$ cat config.mk
export PLATFORM = ihp-sg13g2
export DESIGN_NAME = meas_seq
export DESIGN_NICKNAME = d
export VERILOG_FILES = /design/src/rtl/meas_pkg.sv /design/src/rtl/ms_cnt.sv /design/src/rtl/meas_seq.sv
export SDC_FILE = /design/constraint.sdc
export NUM_CORES = 1
export LEC_CHECK = 0
export BUFFER_PORTS_ARGS = -buffer_cell sg13g2_buf_1
export CELL_PAD_IN_SITES_DETAIL_PLACEMENT = 1
export CELL_PAD_IN_SITES_GLOBAL_PLACEMENT = 1
export CORE_MARGIN = 20
export CORE_UTILIZATION = 47
export CTS_CLUSTER_DIAMETER = 60
export DETAILED_ROUTE_END_ITERATION = 8
export MAX_ROUTING_LAYER = Metal4
export PLACE_DENSITY = 0.85
export SYNTH_ARGS = -nofsm -noshare
export SYNTH_HDL_FRONTEND = slang
export SYNTH_SLANG_ARGS = --single-unit
$ cat constraint.sdc
create_clock -name clk -period 2.41 [get_ports clk]
set_clock_uncertainty 0.15 [all_clocks]
set_input_delay 0.1205 -clock clk [delete_from_list [all_inputs] [get_ports clk]]
set_output_delay 0.1205 -clock clk [all_outputs]
set_load 0.005 [all_outputs]
$ cat src/rtl/meas_pkg.sv
// Shared state encoding and default timing constants for the measurement sequencer.
package meas_pkg;

    typedef enum logic [2:0] {
        ST_IDLE      = 3'd0,
        ST_WAIT_MEAS = 3'd1,
        ST_CONV      = 3'd2,
        ST_WAIT_CONV = 3'd3,
        ST_LATCH     = 3'd4
    } state_t;

    localparam int PERIOD_MS_DEF = 200;
    localparam int TMO_MS_DEF    = 500;
    localparam int CNT_W         = 10;

endpackage

$ cat src/rtl/ms_cnt.sv
// Millisecond tick counter: clear has priority over enable; tc_o flags the terminal count.
// Latency: count updates on the edge after en_i; no backpressure.
module ms_cnt #(
    parameter int W  = 10,
    parameter int TC = 1
) (
    input  logic clk,
    input  logic rst,
    input  logic clr_i,
    input  logic en_i,
    output logic tc_o
);

    logic [W-1:0] cnt_q, cnt_d;

    always_comb begin
        cnt_d = cnt_q;
        if (clr_i) begin
            cnt_d = '0;
        end else if (en_i) begin
            cnt_d = cnt_q + 1'b1;
        end
    end

    always_ff @(posedge clk) begin
        if (rst) begin
            cnt_q <= '0;
        end else begin
            cnt_q <= cnt_d;
        end
    end

    assign tc_o = (cnt_q == W'(TC));

endmodule

$ cat src/rtl/meas_seq.sv
// Periodic measure -> BCD convert -> display sequencer with per-phase timeout.
// Latency: meas_ok->conv_st 2 cycles, conv_done->upd 1 cycle; strobes are single-cycle, no backpressure.
module meas_seq
    import meas_pkg::*;
#(
    parameter int PERIOD_MS = PERIOD_MS_DEF,
    parameter int TMO_MS    = TMO_MS_DEF
) (
    input  logic        clk,
    input  logic        rst,
    input  logic        ce1ms,
    input  logic        sel,
    input  logic        hold,
    input  logic        meas_ok,
    input  logic [11:0] meas_rms,
    input  logic [11:0] meas_pic,
    output logic        conv_st,
    output logic [11:0] conv_bin,
    input  logic        conv_done,
    input  logic [15:0] conv_dec,
    output logic [15:0] disp_dat,
    output logic        upd,
    output logic        err,
    output logic        busy
);

    state_t      state_q, state_d;
    logic [11:0] conv_bin_q, conv_bin_d;
    logic [15:0] dec_q, dec_d;
    logic [15:0] disp_q, disp_d;
    logic        conv_st_q, conv_st_d;
    logic        upd_q, upd_d;
    logic        err_q, err_d;
    logic        busy_q, busy_d;

    logic in_idle, waiting, per_tc, tmo_tc, wrap, tmo;

    assign in_idle = (state_q == ST_IDLE);
    assign waiting = (state_q == ST_WAIT_MEAS) || (state_q == ST_WAIT_CONV);
    assign wrap    = in_idle && ce1ms && per_tc;
    assign tmo     = waiting && ce1ms && tmo_tc;

    // Period counter only runs in IDLE, so every return to IDLE restarts from zero.
    ms_cnt #(.W(CNT_W), .TC(PERIOD_MS - 1)) u_per_cnt (
        .clk   (clk),
        .rst   (rst),
        .clr_i (wrap),
        .en_i  (in_idle && ce1ms),
        .tc_o  (per_tc)
    );

    // Held at zero outside the wait states, so each wait phase starts a fresh timeout.
    ms_cnt #(.W(CNT_W), .TC(TMO_MS - 1)) u_tmo_cnt (
        .clk   (clk),
        .rst   (rst),
        .clr_i (!waiting),
        .en_i  (waiting && ce1ms),
        .tc_o  (tmo_tc)
    );

    always_comb begin
        state_d    = state_q;
        conv_bin_d = conv_bin_q;
        dec_d      = dec_q;
        disp_d     = disp_q;
        err_d      = err_q;
        conv_st_d  = 1'b0;
        upd_d      = 1'b0;
        unique case (state_q)
            ST_IDLE: begin
                if (wrap && !hold) state_d = ST_WAIT_MEAS;
            end
            ST_WAIT_MEAS: begin
                // A strobe arriving with the final tick beats the timeout.
                if (meas_ok) begin
                    conv_bin_d = sel ? meas_pic : meas_rms;
                    state_d    = ST_CONV;
                end else if (tmo) begin
                    err_d   = 1'b1;
                    state_d = ST_IDLE;
                end
            end
            ST_CONV: begin
                conv_st_d = 1'b1;
                state_d   = ST_WAIT_CONV;
            end
            ST_WAIT_CONV: begin
                if (conv_done) begin
                    dec_d   = conv_dec;
                    upd_d   = 1'b1;
                    state_d = ST_LATCH;
                end else if (tmo) begin
                    err_d   = 1'b1;
                    state_d = ST_IDLE;
                end
            end
            ST_LATCH: begin
                disp_d  = dec_q;
                err_d   = 1'b0;
                state_d = ST_IDLE;
            end
            default: state_d = ST_IDLE;
        endcase
        busy_d = (state_d != ST_IDLE);
    end

    always_ff @(posedge clk) begin
        if (rst) begin
            state_q    <= ST_IDLE;
            conv_bin_q <= '0;
            dec_q      <= '0;
            disp_q     <= '0;
            conv_st_q  <= 1'b0;
            upd_q      <= 1'b0;
            err_q      <= 1'b0;
            busy_q     <= 1'b0;
        end else begin
            state_q    <= state_d;
            conv_bin_q <= conv_bin_d;
            dec_q      <= dec_d;
            disp_q     <= disp_d;
            conv_st_q  <= conv_st_d;
            upd_q      <= upd_d;
            err_q      <= err_d;
            busy_q     <= busy_d;
        end
    end

    assign conv_st  = conv_st_q;
    assign conv_bin = conv_bin_q;
    assign disp_dat = disp_q;
    assign upd      = upd_q;
    assign err      = err_q;
    assign busy     = busy_q;

endmodule

# Word-level counts from Yosys, hierarchy flattened

Cells that the tools add are included.
W data, S select, Z words.

Flip-flop bits (word level): 71
Input bits: 47
Output and inout port bits: 32
Word-level logic and storage cells: 50

$add $sub $neg: 2
Equality and inequality tests: 8
Multiplexer cells: 12
Bitwise logic cells: 2
Reductions and logical operators: 16

Operator list:

| cell                    | number |
|---|---|
| $add A10 B1 Y10 const B | 2 |
| $mux W12                | 1 |
| $mux W3                 | 4 |
| $pmux W3 S4             | 1 |
| $eq A10 B8 Y1 const B   | 1 |
| $eq A10 B9 Y1 const B   | 1 |
| $eq A3 B2 Y1 const B    | 2 |
| $reduce_bool A3 Y1      | 2 |
| $reduce_or A2 Y1        | 3 |
| $logic_and A1 B1 Y1     | 5 |
| $mux W1                 | 5 |
| $ne A2 B2 Y1 const B    | 2 |
| $reduce_and A2 Y1       | 2 |
| $eq A3 B1 Y1 const B    | 1 |
| $eq A3 B3 Y1 const B    | 1 |
| $logic_not A3 Y1        | 1 |
| $pmux W1 S3             | 1 |
| $reduce_and A3 Y1       | 1 |
| $not A1 Y1              | 2 |
| $logic_not A1 Y1        | 1 |
| $logic_or A1 B1 Y1      | 1 |

# Depth between registers and ports, before layout

Gate-level depths: netlist (run 1).

Depth after elaboration: 8
Gate-level depth with buffers: 7
Gate-level depth less buffers: 5

# Cells and area by module

Synthesis (run 1) repeated with hierarchy kept, for this count alone.

Cell total of the unflattened synthesis: 362
Area total of the unflattened synthesis: 6383.0 sq um

By module, submodules not included:

| module              | times used | cells an instance | area each (sq um) | sequential area each (sq um) |
|---|---|---|---|---|
| meas_seq            | 1          | 246               | 4410.8            | 2498.4 |
| ms_cnt at u_tmo_cnt | 1          | 59                | 1003.4            | 489.9 |
| ms_cnt at u_per_cnt | 1          | 57                | 968.9             | 489.9 |

# Worst setup path before layout (run 1)

OpenSTA, ideal clock, no wires.

Kind: flip-flop to flip-flop
From: reg state_q[0]
To: reg u_tmo_cnt.cnt_q[7]
Library setup time: 0.125 ns
Arrival time: 0.918 ns
Required time: 2.135 ns
Setup slack: 1.217 ns
Stages on the path, launching flop included: 7
Buffers on the path: 1
Period minus slack after synthesis: 1.193 ns
Path through: dfrbpq_1 nor2b_2 and4_1 buf_2 nand4_1 or2_1 a21oi_2

Cells in the longest elaborated chain, start to end: 4
Elaborated cells between the ends (all ways): 6
Classes of those cells: eq/ne (2); bitwise (1); reduce/logical (3)

Ends and longest elaborated chain:

| element                                             | line            | source |
|---|---|---|
| from (decl)                                         | meas_seq.sv:27  | `state_t state_q, state_d;` |
| from (signal assigned)                              | meas_seq.sv:118 | `state_q <= state_d;` |
| $eq A3 B1 Y1 / $eq A3 B2 Y1 (equally long branches) | meas_seq.sv:39  | `assign waiting = (state_q == ST_WAIT_MEAS) \|\| (state_q == ST_WAIT_CONV);` |
| $logic_or A1 B1 Y1 (*)                              | meas_seq.sv:39  |  |
| $not A1 Y1 (no line)                                | --              |  |
| $reduce_or A2 Y1 (no line)                          | --              |  |
| to (signal assigned)                                | ms_cnt.sv:29    | `cnt_q <= cnt_d;` |
| to (decl)                                           | ms_cnt.sv:14    | `logic [W-1:0] cnt_q, cnt_d;` |

Every way passes the cells marked *; elsewhere a longest branch is shown, timed or not.
A chain may end at the register's enable or synchronous reset.

# Worst setup path after layout (run 1)

From: reg state_q[2]
To: reg dec_q[10]

Cells in the longest elaborated chain, start to end: 2

Ends and longest elaborated chain:

| element                     | line            | source |
|---|---|---|
| $eq A3 B2 Y1                | meas_seq.sv:69  | `unique case (state_q)` |
| $reduce_and A2 Y1 (no line) | --              |  |
| to (signal assigned)        | meas_seq.sv:111 | `dec_q <= '0;` |
| to (signal assigned)        | meas_seq.sv:120 | `dec_q <= dec_d;` |
| to (decl)                   | meas_seq.sv:29  | `logic [15:0] dec_q, dec_d;` |

No other way between the ends.

==> reports/qor.yml, run 1 <==
logic_synthesis:
  syn_area_per_cell_sq_um: 17.2
  ys_types: 32
  synth_ff_type: "dfrbpq_1"
  synth_area_sq_mm: 0.00611
  yosys.area.top_type_share_pct: 57.0
  synth_most_common_cell: "nand2_1"
  ys_top_cells_by_count: "nand2_1, dfrbpq_1, a21oi_1, nor2_1"
  yosysWarningCount: 1
  synthCells: 354
  netlist.top_cell.by_area: "dfrbpq_1"
  netlist_top_cells_area: "dfrbpq_1, nand2_1, a21oi_1"
  ys_seq_area_share_pct: 57.0
  synth-seq-cells: 71
setup_path:
  crit_path_max_fanout: 8
  setup.worst_path.end_class: "flop"
  crit_type: "flop to flop"
  critPathMaxStageDelay_ns: 0.39
  cp.required_ns: 2.48
  slowest_stage: "dlygate4sd3_1"
  arrival_ns: 1.80
  crit_path_start_kind: "flop"
  cp_num_cells: 6
  cp-endpoint: "dec_q[10]"
  cp_num_buf_inv: 2
  crit_path_cell_trace: "buf_1, nor2b_1, nand3_1, nand2_1, a21oi_1, dlygate4sd3_1"
  critPathLaunch: "state_q[2]"
  reg2reg_slack_ns: 0.68
  ff2ff_path_depth: 6
  r2r_start: "state_q[2]"
  cpLargestDelayFamily: "simple AND/OR/NAND/NOR gates"
  worst_r2r_endpoint: "dec_q[10]"
finish:
  drive_gt1_share_pct: 5.88
  syn_to_final_growth_pct: 36.5
  fin_nets: 618
  num_antenna_cells: 0
die:
  row_count: 29
  design.core.area_sq_mm: 0.0125
  dieHeight_um: 154
  start_util_pct: 49.0
  well_tap_count: 0
  ios: 79
  die_w_um: 154
  die_area_sq_mm: 0.0237
routing:
  postRouteAntennaNets: 0
  vias_per_cell: 5.28
  drt_iter0_drc: 140
  drt_first_pass_iters: 4
  drc: 0
  totalWireLength_mm: 14.2
  via_count: 3052
  wl_per_cell_um: 24.6
global_routing:
  first_global_vias: 3272
  grt_first_pass_wirelength_mm: 22.4
  grt_max_degree: 17
  overflow: 0
  antenna_found_initial: 0
  grtUsageTotal_pct: 11.8
cts:
  clk_latency_ns: 0.34
  clock-sinks: 71
  htreeDepth: 4
  cts_resized: 0
  numCtsBuffers: 17
  cts_setup_buffers: 0
  cts_tree: "built"
  cts_buffer_depth: 2
  clk_pin_slew_worst_paths_ns: 0.03
  clockRootBuffer: "buf_4"
power:
  p_total_uw: 2560
  power.density_mw_per_mm2: 308
  leakage_uw: 0.240
  peakVddDrop_uv: 3490
sta:
  max-slew-margin-rel_pct: 87.5
  tightest_slew_ns: 0.314
  period_share_pct: 72.0
  fin_crit_ns: 1.73
  fmax_mhz: 577
  rsz0062_at_grt: "false"
  tns_ns: 0
  hold_violations: 0
  drv_fanout: 1
  slew_viol_final: 0
  finalSetupViolations: 0
job:
  maxCapViolations: 0
outcome:
  violations: "fanout limit"
  status: "finished with violations"
place:
  hpwl_mm: 9.47
  place.gp.congestion: 0.616
  io_buffers: 78
worst_hold_path:
  hold_path_class: "primary input to flop"
where the power goes:
group / internal, uW / switching, uW
combinational: 66.9 / 52.2
clock: 511 / 331
sequential: 1600 / 2.92
total: 2180 / 387
what timing repair did:
item / CTS / global route
endpoints found under the hold margin: 37 / 0
endpoints found under the setup margin: 0 / 0
hold buffers: 48 / 0
layout make-up:
cell class / instances / area (sq um)
Multi-Input combinational cell: 255 / 2340
Clock buffer: 17 / 392
Sequential cell: 71 / 3480
Timing Repair Buffer: 150 / 1520
Inverter: 5 / 29.0
Clock inverter: 9 / 49.0
Tie cell: 71 / 515
Fill cell: 826 / 4140
worst min-delay path by stage:
| stage | start | end | slack [ns] | depth (start not counted) |
|---|---|---|---|---|
| finish | meas_rms[6] | conv_bin[6] | 0.005 | 6 |
| global route | meas_rms[6] | conv_bin[6] | 0.01 | 6 |
| CTS | meas_rms[6] | conv_bin[6] | 0.004 | 6 |
| detailed placement | dec_q[3] | disp_dat[3] | 0.13 | 2 |
| global placement | dec_q[8] | disp_dat[8] | 0.13 | 2 |
| floorplan | conv_dec[0] | dec_q[0] | 0.08 | 2 |
placed cells by master (no fill, tap or decap), types with 5 or more instances in the layout:
cell / count
buf_1: 102
nand2_1: 79
dfrbpq_1: 71
tiehi: 71
a21oi_1: 49
dlygate4sd3_1: 48
nor2_1: 32
buf_8: 16
xor2_1: 14
nor2b_1: 14
o21ai_1: 14
inv_1: 13
nand2_2: 7
nand3_1: 6
nand4_1: 6
xnor2_1: 5
routing by layer:
metal,up-vias,wire (um),global-route usage [%]
Metal1,1597,-,-
Metal5,-,0,-
Metal3,45,5110,10.5
Metal2,1410,8910,25.2
Metal4,0,200,0.116
cells by family after synthesis:
group           share of synthesized area [%]
simple gates                             23.8
flops                                    57.0
buf+inv                                  4.52
other cells                             0.119
xor+xnor                                 4.52
compound gates                           10.1
tightest hold or removal path, stage by stage:
cell     delay [ns]
buf_1          0.05
nor2b_1        0.07
a21oi_1        0.08
nand2_2        0.06
o21ai_1        0.04
nor2_1         0.03
registers in the layout (all words and copies together) (netlist names):
| signal | flops |
|---|---|
| busy | 1 |
| conv_bin | 12 |
| conv_st | 1 |
| dec_q | 16 |
| disp_dat | 16 |
| err | 1 |
| state_q | 3 |
| u_per_cnt.cnt_q | 10 |
| u_tmo_cnt.cnt_q | 10 |
| upd | 1 |
per-stage QoR:
stage                     utilization [%]  cells  setup WS (ns)  hold slack (ns)  cell area, sq um
after detailed placement             57.0    504          0.947            0.135              7110
after global routing                 66.8    578          0.609           0.0103              8330
after CTS                            66.8    578          0.705          0.00393              8330
final                                66.8    578          0.676          0.00493              8330
after global placement               57.0    504           1.05            0.131              7110
after floorplan                         -    424           1.22           0.0763              6610
Power figures use the tool's default switching activity.
==> run 2, diff against run 1 <==
--- a/config.mk
+++ b/config.mk
@@ -9,11 +9,11 @@
 export CELL_PAD_IN_SITES_DETAIL_PLACEMENT = 1
 export CELL_PAD_IN_SITES_GLOBAL_PLACEMENT = 1
 export CORE_MARGIN = 20
-export CORE_UTILIZATION = 47
+export CORE_UTILIZATION = 39
 export CTS_CLUSTER_DIAMETER = 60
 export DETAILED_ROUTE_END_ITERATION = 8
 export MAX_ROUTING_LAYER = Metal4
-export PLACE_DENSITY = 0.85
+export PLACE_DENSITY = 0.75
 export SYNTH_ARGS = -nofsm -noshare
 export SYNTH_HDL_FRONTEND = slang
 export SYNTH_SLANG_ARGS = --single-unit
==> constraint.sdc (replaced) <==
create_clock -name clk -period 1.5 [get_ports clk]
set_clock_uncertainty 0.15 [all_clocks]
set_input_delay 0.075 -clock clk [delete_from_list [all_inputs] [get_ports clk]]
set_output_delay 0.075 -clock clk [all_outputs]
set_load 0.005 [all_outputs]
==> run 2 against run 1 <==
- the run still ends with fanout limit unresolved
- non-clock buffer count grew 3
- clock power increased by 61%
- wire length fell by 4.4%
- setup slack worse by 0.61 ns
- first-iteration DRC count decreased by 10%
- critical path depth down 1
- hold slack better by 0.12 ns
==> reports/qor.yml, run 2 (same netlist as run 1, synthesis figures left out) <==
outcome:
  status: "finished with violations"  # unchanged
  violations: "fanout limit"  # unchanged
routing:
  postRouteAntennaNets: 0  # unchanged
  drt_iter0_drc: 126  # was 140
  route.metal4.wl_um: 156  # was 200 um
  metal3WireLength_mm: 4.83  # was 5.11 mm
  totalWireLength_mm: 13.6  # was 14.2 mm
  wl_per_cell_um: 23.4  # was 24.6 um
  drt_first_pass_iters: 4  # unchanged
  drc: 0  # unchanged
  via_count: 2969  # was 3052
  metal2_length_mm: 8.60  # was 8.91 mm
  vias_per_cell: 5.11  # was 5.28
place:
  io_buffers: 78  # unchanged
  hpwl_mm: 9.44  # was 9.47 mm
  place.gp.congestion: 0.631  # was 0.616
  place_inst: 507  # was 504
  dp_slack_ns: 0.157  # was 0.947 ns
global_routing:
  overflow: 0  # unchanged
  grtUsageTotal_pct: 9.67  # was 11.8%
  grt_max_degree: 17  # unchanged
  first_global_vias: 3247  # was 3272
  antenna_found_initial: 0  # unchanged
  grt_first_pass_wirelength_mm: 21.0  # was 22.4 mm
setup_path:
  cp_num_cells: 5  # was 6
  slowest_stage: "dlygate4sd3_1"  # unchanged
  worst_r2r_endpoint: "u_per_cnt.cnt_q[0]"  # was dec_q[10]
  cpLargestDelayFamily: "simple AND/OR/NAND/NOR gates"  # unchanged
  cp_num_buf_inv: 1  # was 2
  cp.required_ns: 1.57  # was 2.48 ns
  r2r_start: "state_q[0]"  # was state_q[2]
  crit_type: "flop to flop"  # unchanged
  critPathMaxStageDelay_ns: 0.38  # was 0.39 ns
  ff2ff_path_depth: 5  # was 6
  crit_path_max_fanout: 7  # was 8
  crit_path_start_kind: "flop"  # unchanged
  arrival_ns: 1.50  # was 1.80 ns
  crit_path_cell_trace: "nand2b_2, nor3_1, xnor2_1, nor2_1, dlygate4sd3_1"  # was buf_1, nor2b_1, nand3_1, nand2_1, a21oi_1, dlygate4sd3_1
  setup.worst_path.end_class: "flop"  # unchanged
  reg2reg_slack_ns: 0.07  # was 0.68 ns
sta:
  fin_crit_ns: 1.43  # was 1.73 ns
  setup_slack_ns: 0.0686  # was 0.676 ns
  drv_fanout: 1  # unchanged
  hold_slack_ns: 0.129  # was 0.00493 ns
  tns_ns: 0  # unchanged
  period_share_pct: 95.4  # was 72.0%
  fmax_mhz: 699  # was 577 MHz
  slew_viol_final: 0  # unchanged
  max-slew-margin-rel_pct: 86.7  # was 87.5%
  hold_violations: 0  # unchanged
  rsz0062_at_grt: "false"  # unchanged
  finalSetupViolations: 0  # unchanged
  tightest_slew_ns: 0.334  # was 0.314 ns
die:
  die_area_sq_mm: 0.0273  # was 0.0237 sq mm
  die_w_um: 165  # was 154 um
  start_util_pct: 40.4  # was 49.0%
  ios: 79  # unchanged
  dieHeight_um: 165  # was 154 um
  design.core.area_sq_mm: 0.0151  # was 0.0125 sq mm
  well_tap_count: 0  # unchanged
  row_count: 32  # was 29
finish:
  final_cell_mix: "buf_1, nand2_1, dfrbpq_1, tiehi, a21oi_1"  # unchanged
  fin_nets: 621  # was 618
  finalNonFillerCells: 581  # was 578
  drive_gt1_share_pct: 6.88  # was 5.88%
  num-fill-cells: 1043  # was 826
  layout.cells.most_common: "buf_1"  # unchanged
  seq_area_sq_mm: 0.00348  # unchanged
  multi_input_area_sq_mm: 0.00234  # unchanged
  syn_to_final_growth_pct: 37.3  # was 36.5%
  fin_util_pct: 55.5  # was 66.8%
  num_antenna_cells: 0  # unchanged
cts:
  clk_pin_slew_worst_paths_ns: 0.04  # was 0.03 ns
  clk_latency_ns: 0.33  # was 0.34 ns
  cts_resized: 0  # unchanged
  clockRootBuffer: "buf_4"  # unchanged
  htreeDepth: 4  # unchanged
  clock-sinks: 71  # unchanged
  cts_buffer_depth: 2  # unchanged
  numCtsBuffers: 17  # unchanged
  cts_tree: "built"  # unchanged
worst_hold_path:
  hold_end: "dec_q[2]"  # was conv_bin[6]
  hold_path_depth: 4  # was 6
  hold_path_class: "primary input to flop"  # unchanged
  min-delay-start: "conv_dec[2]"  # was meas_rms[6]
power:
  peakVddDrop_uv: 5610  # was 3490 uV
  leakage_uw: 0.404  # was 0.240 uW
  power.density_mw_per_mm2: 493  # was 308 mW/mm^2
job:
  maxCapViolations: 0  # unchanged
[run 2: changes by cell type in the layout (fill, tap and decap cells not counted), sizes merged]
cell	change
buf	+4
dlygate4sd3	-1
[run 2: metrics by stage]
| step | power [uW] | area, sq um |
|---|---|---|
| floorplan | 2660 | 6610 |
| global placement | 2700 | 7160 |
| detailed placement | 2700 | 7160 |
| CTS | 4150 | 8370 |
| global route | 4250 | 8380 |
| finish | 4130 | 8380 |
[run 2: cell type report]
cell class | count | share of cell area (%)
Clock buffer | 17 | 4.68
Clock inverter | 9 | 0.585
Inverter | 5 | 0.346
Multi-Input combinational cell | 255 | 28.0
Sequential cell | 71 | 41.5
Tie cell | 71 | 6.15
Timing Repair Buffer | 153 | 18.8
[run 2: worst max-delay path by stage]
| stage | slack, ns | endpoint | startpoint |
|---|---|---|---|
| after floorplan | 0.31 | u_tmo_cnt.cnt_q[7] | state_q[0] |
| after global routing | 0.01 | conv_bin[3] | state_q[2] |
| after detailed placement | 0.16 | dec_q[3] | state_q[2] |
| after CTS | 0.02 | conv_bin[3] | state_q[0] |
| after global placement | 0.16 | dec_q[3] | state_q[2] |
| final | 0.07 | u_per_cnt.cnt_q[0] | state_q[0] |
[run 2: metal layers]
layer | track usage [%] | vias to the layer above | part of all wire [%]
Metal5 | - | - | 0
Metal3 | 9.09 | 30 | 36
Metal4 | 0 | 0 | 1.1
Metal1 | - | 1598 | -
Metal2 | 20.1 | 1341 | 63
[run 2: worst reg2reg max path, stage delays in order (launching register included)]
cell           delay, ns
dfrbpq_1            0.23
nand2b_2            0.16
nor3_1              0.21
xnor2_1             0.14
nor2_1              0.05
dlygate4sd3_1       0.38
[run 2: timing repair]
item / in CTS / in global routing
setup buffers: 0 / 1
endpoints found under the hold margin: 40 / 0
setup endpoints to repair: 0 / 1
hold buffers: 47 / 0
[run 2: power breakdown]
group	internal, uW	switching (uW)
registers	2570	4.84
logic	113	82.1
clock network	821	540
